**src/rtl/br_multiport.sv**
```systemverilog
// rtl/br_multiport.sv - multi-read, dual-write register bank with B-wins collision flag
// Optional write-first forwarding to the read ports: define BR_MULTIPORT_BYPASS_EN.
module br_multiport #(
  parameter int WIDTH    = 32,
  parameter int DEPTH    = 32,
  parameter int AW       = 5,
  parameter int NR       = 2,
  parameter int ZERO_REG = 1
) (
  input  logic                clk,
  input  logic                rst,
  input  logic [NR*AW-1:0]    ra,
  output logic [NR*WIDTH-1:0] rd,
  input  logic                we_a,
  input  logic [AW-1:0]       wa_a,
  input  logic [WIDTH-1:0]    wd_a,
  input  logic                we_b,
  input  logic [AW-1:0]       wa_b,
  input  logic [WIDTH-1:0]    wd_b,
  output logic                wr_conflict
);

  localparam logic [AW:0] DEPTH_W = (AW+1)'(DEPTH);

  logic [WIDTH-1:0] regs_q [DEPTH];
  logic             wr_conflict_q;
  logic             wr_conflict_d;
  logic             elig_a;
  logic             elig_b;

  // True for addresses that hold real, writable storage.
  function automatic logic addressable(input logic [AW-1:0] addr);
    return ({1'b0, addr} < DEPTH_W) && !((ZERO_REG != 0) && (addr == '0));
  endfunction

  function automatic logic [WIDTH-1:0] read_word(input logic [AW-1:0] addr);
    logic [WIDTH-1:0] data;
    data = '0;
    if (addressable(addr)) data = regs_q[addr];
`ifdef BR_MULTIPORT_BYPASS_EN
    if (elig_a && (wa_a == addr)) data = wd_a;
    if (elig_b && (wa_b == addr)) data = wd_b;
`endif
    return data;
  endfunction

  // Gating with rst keeps writes (and any forwarding) dead while reset is held.
  assign elig_a        = we_a && !rst && addressable(wa_a);
  assign elig_b        = we_b && !rst && addressable(wa_b);
  assign wr_conflict_d = elig_a && elig_b && (wa_a == wa_b);

  always_ff @(posedge clk or posedge rst) begin
    if (rst) begin
      for (int i = 0; i < DEPTH; i++) regs_q[i] <= '0;
      wr_conflict_q <= 1'b0;
    end else begin
      if (elig_a) regs_q[wa_a] <= wd_a;
      // Port B is applied last so it wins a same-address collision.
      if (elig_b) regs_q[wa_b] <= wd_b;
      wr_conflict_q <= wr_conflict_d;
    end
  end

  always_comb begin
    rd = '0;
    for (int k = 0; k < NR; k++) begin
      rd[k*WIDTH +: WIDTH] = read_word(ra[k*AW +: AW]);
    end
  end

  assign wr_conflict = wr_conflict_q;

endmodule

```
**config.mk**
```make
export PLATFORM = asap7
export DESIGN_NAME = br_multiport
export DESIGN_NICKNAME = d
export VERILOG_FILES = /design/src/rtl/br_multiport.sv
export SDC_FILE = /design/constraint.sdc
export NUM_CORES = 2
export LEC_CHECK = 0
export BUFFER_PORTS_ARGS = -buffer_cell BUFx2_ASAP7_75t_R
export CORE_UTILIZATION = 50
export CORNER = BC
export CTS_BUF_LIST = BUFx8_ASAP7_75t_R
export CTS_CLUSTER_SIZE = 14
export DETAILED_ROUTE_END_ITERATION = 10
export GPL_TIMING_DRIVEN = 0
export PLACE_DENSITY = 0.78
export SLEW_MARGIN = 10
export SYNTH_ARGS = -nofsm -noshare
export SYNTH_HDL_FRONTEND = slang
export SYNTH_SLANG_ARGS = --single-unit
```
**constraint.sdc**
```tcl
# times in ps, capacitances in fF
create_clock -name clk -period 1290 [get_ports clk]
set_input_delay 129 -clock clk [delete_from_list [all_inputs] [get_ports clk]]
set_output_delay 129 -clock clk [all_outputs]
set_load 5 [all_outputs]
```
---- After elaboration in Yosys (flattened, before gate mapping) ----
Cells that the tools add are included.
word-level totals
  flip-flop bits (word level) ............. 1025
  bits of input ports ..................... 88
  output and inout port bits .............. 65
  word-level logic and storage cells ...... 75
cells by class
  $lt $le $gt $ge ......................... 6
  equal/unequal tests ..................... 1
  mux-type cells .......................... 16
  bitwise gates (word level) .............. 4
  reductions and logical operators ........ 15
operators by type and width
  operator                                            count
  bitwise mux 1024 bit                                2
  two-way mux 1024 bit                                2
  binary-select mux 32 bit (select 5 bit)             2
  demux 32 bit (select 5 bit)                         2
  two-way mux 32 bit                                  8
  >= comparator 6 bit, second input constant          4
  inverter 5 -> 6 bit                                 4
  zero test 5 bit                                     4
  < comparator 6 x 1 -> 1 bit, second input constant  2
  logical AND 1 bit                                   8
  equality test 5 bit                                 1
  zero test 1 bit                                     3

---- Longest topological paths before layout ----
  depth in word-level cells ............... 9
  gate-level depth with buffers ........... 9
  gate-level depth less buffers ........... 5

---- Least setup slack after synthesis ----
Ideal clock, no wire load.
  path type ............................... input to register
  start ................................... input rst
  end ..................................... register regs_q[415] in the netlist's numbering
  library setup time ...................... 14.7 ps
  data arrival time ....................... 938.2 ps
  data required time ...................... 1275.3 ps
  setup slack ............................. 337.1 ps
  stages .................................. 8
  path buffers ............................ 4
  cell sequence ........................... BUFx4f INVx4 BUFx4f AND4x2 BUFx3 BUFx2 AO221x1 OA21x2
on the way
  word-level cells in the longest chain between the ends .. 6
RTL lines
  item                             line  source
  start, declared                  11    input logic rst,
  zero test 1 bit (no line) (*)    --
  logical AND 1 bit (2 in series)  48    assign elig_a = we_a && !rst && addressable(wa_a);
  two-way mux 1024 bit             57    if (elig_a) regs_q[wa_a] <= wd_a;
  bitwise mux 1024 bit             59    if (elig_b) regs_q[wa_b] <= wd_b;
  two-way mux 1024 bit (*)         59
  end signal, assigned by index    57
  end signal, assigned by index    59
  end, declared                    25    logic [WIDTH-1:0] regs_q [DEPTH];
Mark *: on every way between the ends. The rest lies on a longest branch, timed or not.

---- Worst setup path in the final report ----
  start ................................... input ra[2]
  end ..................................... output rd[14]
on the way
  word-level cells in the longest chain between the ends .. 5
RTL lines
  item                                                    line  source
  start, declared                                         12    input logic [NR*AW-1:0] ra,
  inverter 5 -> 6 bit (not written as such)               39    if (addressable(addr)) data = regs_q[addr];
  binary-select mux 32 bit (select 5 bit)                 39
  two-way mux 32 bit (not written as such) (2 in series)  39
  two-way mux 32 bit (*)                                  39
  end, declared                                           13    output logic [NR*WIDTH-1:0] rd,
Mark *: on every way between the ends. The rest lies on a longest branch, timed or not. The select of a mux whose other input is x is not followed.

==> impl_metrics.py <==
metrics = {
    "worst_setup_path": {
        "required_ps": 1161,
        "crit_fanout": 10,
        "cp.arrival_ps": 445,
        "r2r_end": "regs_q[465]$_DFF_PP0_",
        "timing.rr.start": "regs_q[465]$_DFF_PP0_",
        "start_kind": "primary input",
        "rr_worst_depth": 3,
        "r2r_slack_ps": 1165,
        "cp-end-kind": "output port",
        "path_class": "in2out",
    },
    "power": {
        "clockPowerShare_pct": 20.9,
        "powerDensity_nw_per_um2": 3950,
        "p_total_mw": 4.84,
        "combPwrFrac_pct": 39.0,
        "netSwitchingPower_mw": 1.77,
        "power.leakage_nw": 638,
        "internal_power_mw": 3.07,
        "peakVddDrop_uv": 1570,
        "p_sw_share_pct": 36.6,
        "seqPwrFrac_pct": 40.1,
    },
    "clock_tree": {
        "clk_latency_ps": 86,
        "cts_resized": 0,
        "htree_levels": 3,
        "clk_pin_slew_ps": 12,
        "cts_tree": "built",
        "cts_sinks": 993,
        "cts_hold_buf": 0,
        "postCtsSetupBuffers": 0,
        "numCtsBuffers": 115,
        "cts_root_buf": "BUFx8",
        "clock_path_buffers": 3,
    },
    "route": {
        "dr.pass1.iters": 7,
        "wl_per_cell_um": 5.24,
        "postRouteAntennaNets": 0,
        "wl_m2_um": 11500,
        "drc": 0,
        "wl_m4_um": 13600,
        "vias_per_cell": 11.0,
        "wirelength_um": 54800,
        "vias": 114000,
        "drt-initial-drc-count": 5195,
        "dr_wl_m3_um": 22400,
    },
    "die": {
        "start_util_pct": 50.3,
        "dieArea_sq_um": 2450,
        "core_sq_um": 2240,
        "ioPinCount": 153,
        "die-width_um": 49.5,
        "die_y_um": 49.5,
        "num_rows": 175,
    },
    "yosys": {
        "synth_seq_area_share_pct": 33.4,
        "synth_area_sq_um": 1130,
        "dominantRegCellSynth": "DFFASRHQNx1",
        "yosys-top-cells-count": "NAND2x1 (1020), OA211x2 (1006), BUFx2 (1000)",
        "yosys-top-cells-area": "DFFASRHQNx1 (33%), OA211x2 (10%), AO221x1 (8.2%)",
        "synth_warnings": 1,
        "post-synth-top-count-cell": "NAND2x1",
        "async_flop_share_pct": 100,
        "synth_top_area_share_pct": 33.4,
        "synth_area_leader_cell": "DFFASRHQNx1",
        "syn_inst": 8683,
        "yosys_register_bits": 993,
        "synth_cell_types": 41,
        "avgSynthCellArea_sq_um": 0.130,
    },
    "layout": {
        "nNetsFinal": 9999,
        "drive_gt1_share_pct": 36.5,
        "area_growth_pct": 8.75,
        "final_util_pct": 54.7,
        "antenna_cells": 0,
        "fill_cells": 11500,
    },
    "global_routing": {
        "track_usage_pct": 25.4,
        "grt_pass1_wl_um": 69800,
        "grt_overflow": 0,
        "grt_pass1_vias": 91400,
        "grt_max_degree": 152,
    },
    "min_path": {
        "hp-start": "regs_q[127]$_DFF_PP0_",
        "hold_end": "regs_q[127]$_DFF_PP0_",
        "hold_path.class": "reg2reg",
        "whs_path_depth": 2,
    },
    "timing": {
        "fin_skew_ps": 0,
        "timing.hold.ws_ps": 55.8,
        "post-route-min-period_ps": 574,
        "fmax_mhz": 1740,
        "period_share_pct": 44.5,
        "setup_viol": 0,
        "drv_slew": 121,
        "finalSetupTns_ps": 0,
        "rsz0062_at_grt": "no",
        "finalHoldViolCount": 0,
        "finalWorstSetupSlack_ps": 716,
        "slew-limit-headroom_pct": -30.2,
        "worst_pin_slew_ps": 417,
    },
    "place": {
        "port_buffers": 107,
        "pre_cts_ws_ps": 748,
        "place_congestion": 0.838,
        "hpwl_um": 42700,
    },
    "status": {
        "status": "finished with violations",
        "violations": "slew limit",
    },
    "run": {
        "max-cap-violations": 0,
    },
}
[metrics by stage]
step	instance area, sq um	cells
floorplan	1170	9675
global placement	1190	10200
detailed placement	1200	10200
CTS	1230	10400
global route	1230	10400
finish	1230	10400
[worst max-delay path, stage by stage]
cell     delay [ps]
BUFx2            25
INVx1            61
AND2x2           52
BUFx2            39
AO32x1           28
OR3x1            29
OA211x2          37
BUFx2            22
[kinds of logic after synthesis]
| logic type | count (synthesis) | share of synthesized area [%] |
|---|---|---|
| flops | 993 | 33.4 |
| compound gates | 3446 | 37.1 |
| other cells | 1 | 0.00388 |
| buf+inv | 1735 | 9.90 |
| xor+xnor | 5 | 0.0711 |
| simple gates | 2503 | 19.6 |
[power by group through the flow]
stage / combinational, mW / sequential (mW) / clock [mW]
floorplan: 1.55 / 1.85 / 0
global placement: 1.78 / 1.97 / 0
detailed placement: 1.81 / 1.92 / 0
CTS: 1.82 / 1.91 / 0.987
global route: 1.90 / 1.93 / 1.02
finish: 1.89 / 1.94 / 1.01
[layout by cell type, fill, tap and decap left out, types with 22 or more instances in the layout]
master       count
OA21x2         769
AOI211x1        64
BUFx8          150
AND3x1         227
AO221x1        634
BUFx3          113
BUFx2         1107
DFFASRHQNx1    993
NOR2x1         324
AND2x2         180
AND4x1          45
OR2x2          133
OA211x2       1006
AO32x1          40
AOI221x1        30
AOI21x1        519
INVx1          630
OR3x1          545
AO21x1         253
OA33x2          22
TIEHIx1        993
NAND2x1       1020
OA31x2          74
[sequential cells by signal, summed over array words and instances, names as in the netlist]
register,cells
wr_conflict,1
regs_q,992
[per-layer routing]
metal / share of wire [%] / vias to the layer above / global-route usage, %
M1: - / 32900 / -
M2: 21 / 57500 / 44.2
M3: 41 / 18400 / 44.8
M4: 25 / 4698 / 21.1
M5: 11 / 801 / 15.6
M6: 1.8 / 128 / 1.85
M7: 0.48 / - / 0.924
[cell type report]
| cell class | instances | area, sq um | share of cell area (%) |
|---|---|---|---|
| clock inverters | 62 | 3.46 | 0.282 |
| clock buffers | 150 | 26.2 | 2.14 |
| repair buffers | 119 | 12.6 | 1.03 |
| flip-flops and latches | 993 | 376 | 30.7 |
| well taps | 438 | 12.8 | 1.04 |
| plain buffers | 1135 | 85.6 | 6.98 |
| tie cells | 993 | 43.4 | 3.54 |
| inverters | 600 | 26.3 | 2.15 |
| multi-input cells | 5954 | 640 | 52.2 |
[how the worst max path moves through the flow]
stage,start,slack (ps),cells after the start,endpoint
3_5_place_dp,ra[6],748,8,rd[41]
6_report,ra[2],716,8,rd[14]
5_1_grt,ra[6],734,8,rd[41]
4_1_cts,ra[6],747,8,rd[41]
2_1_floorplan,rst,337,8,regs_q[415]$_DFF_PP0_
3_3_place_gp,rst,81,8,regs_q[419]$_DFF_PP0_
No activity file was read; power rests on OpenSTA's default activity.
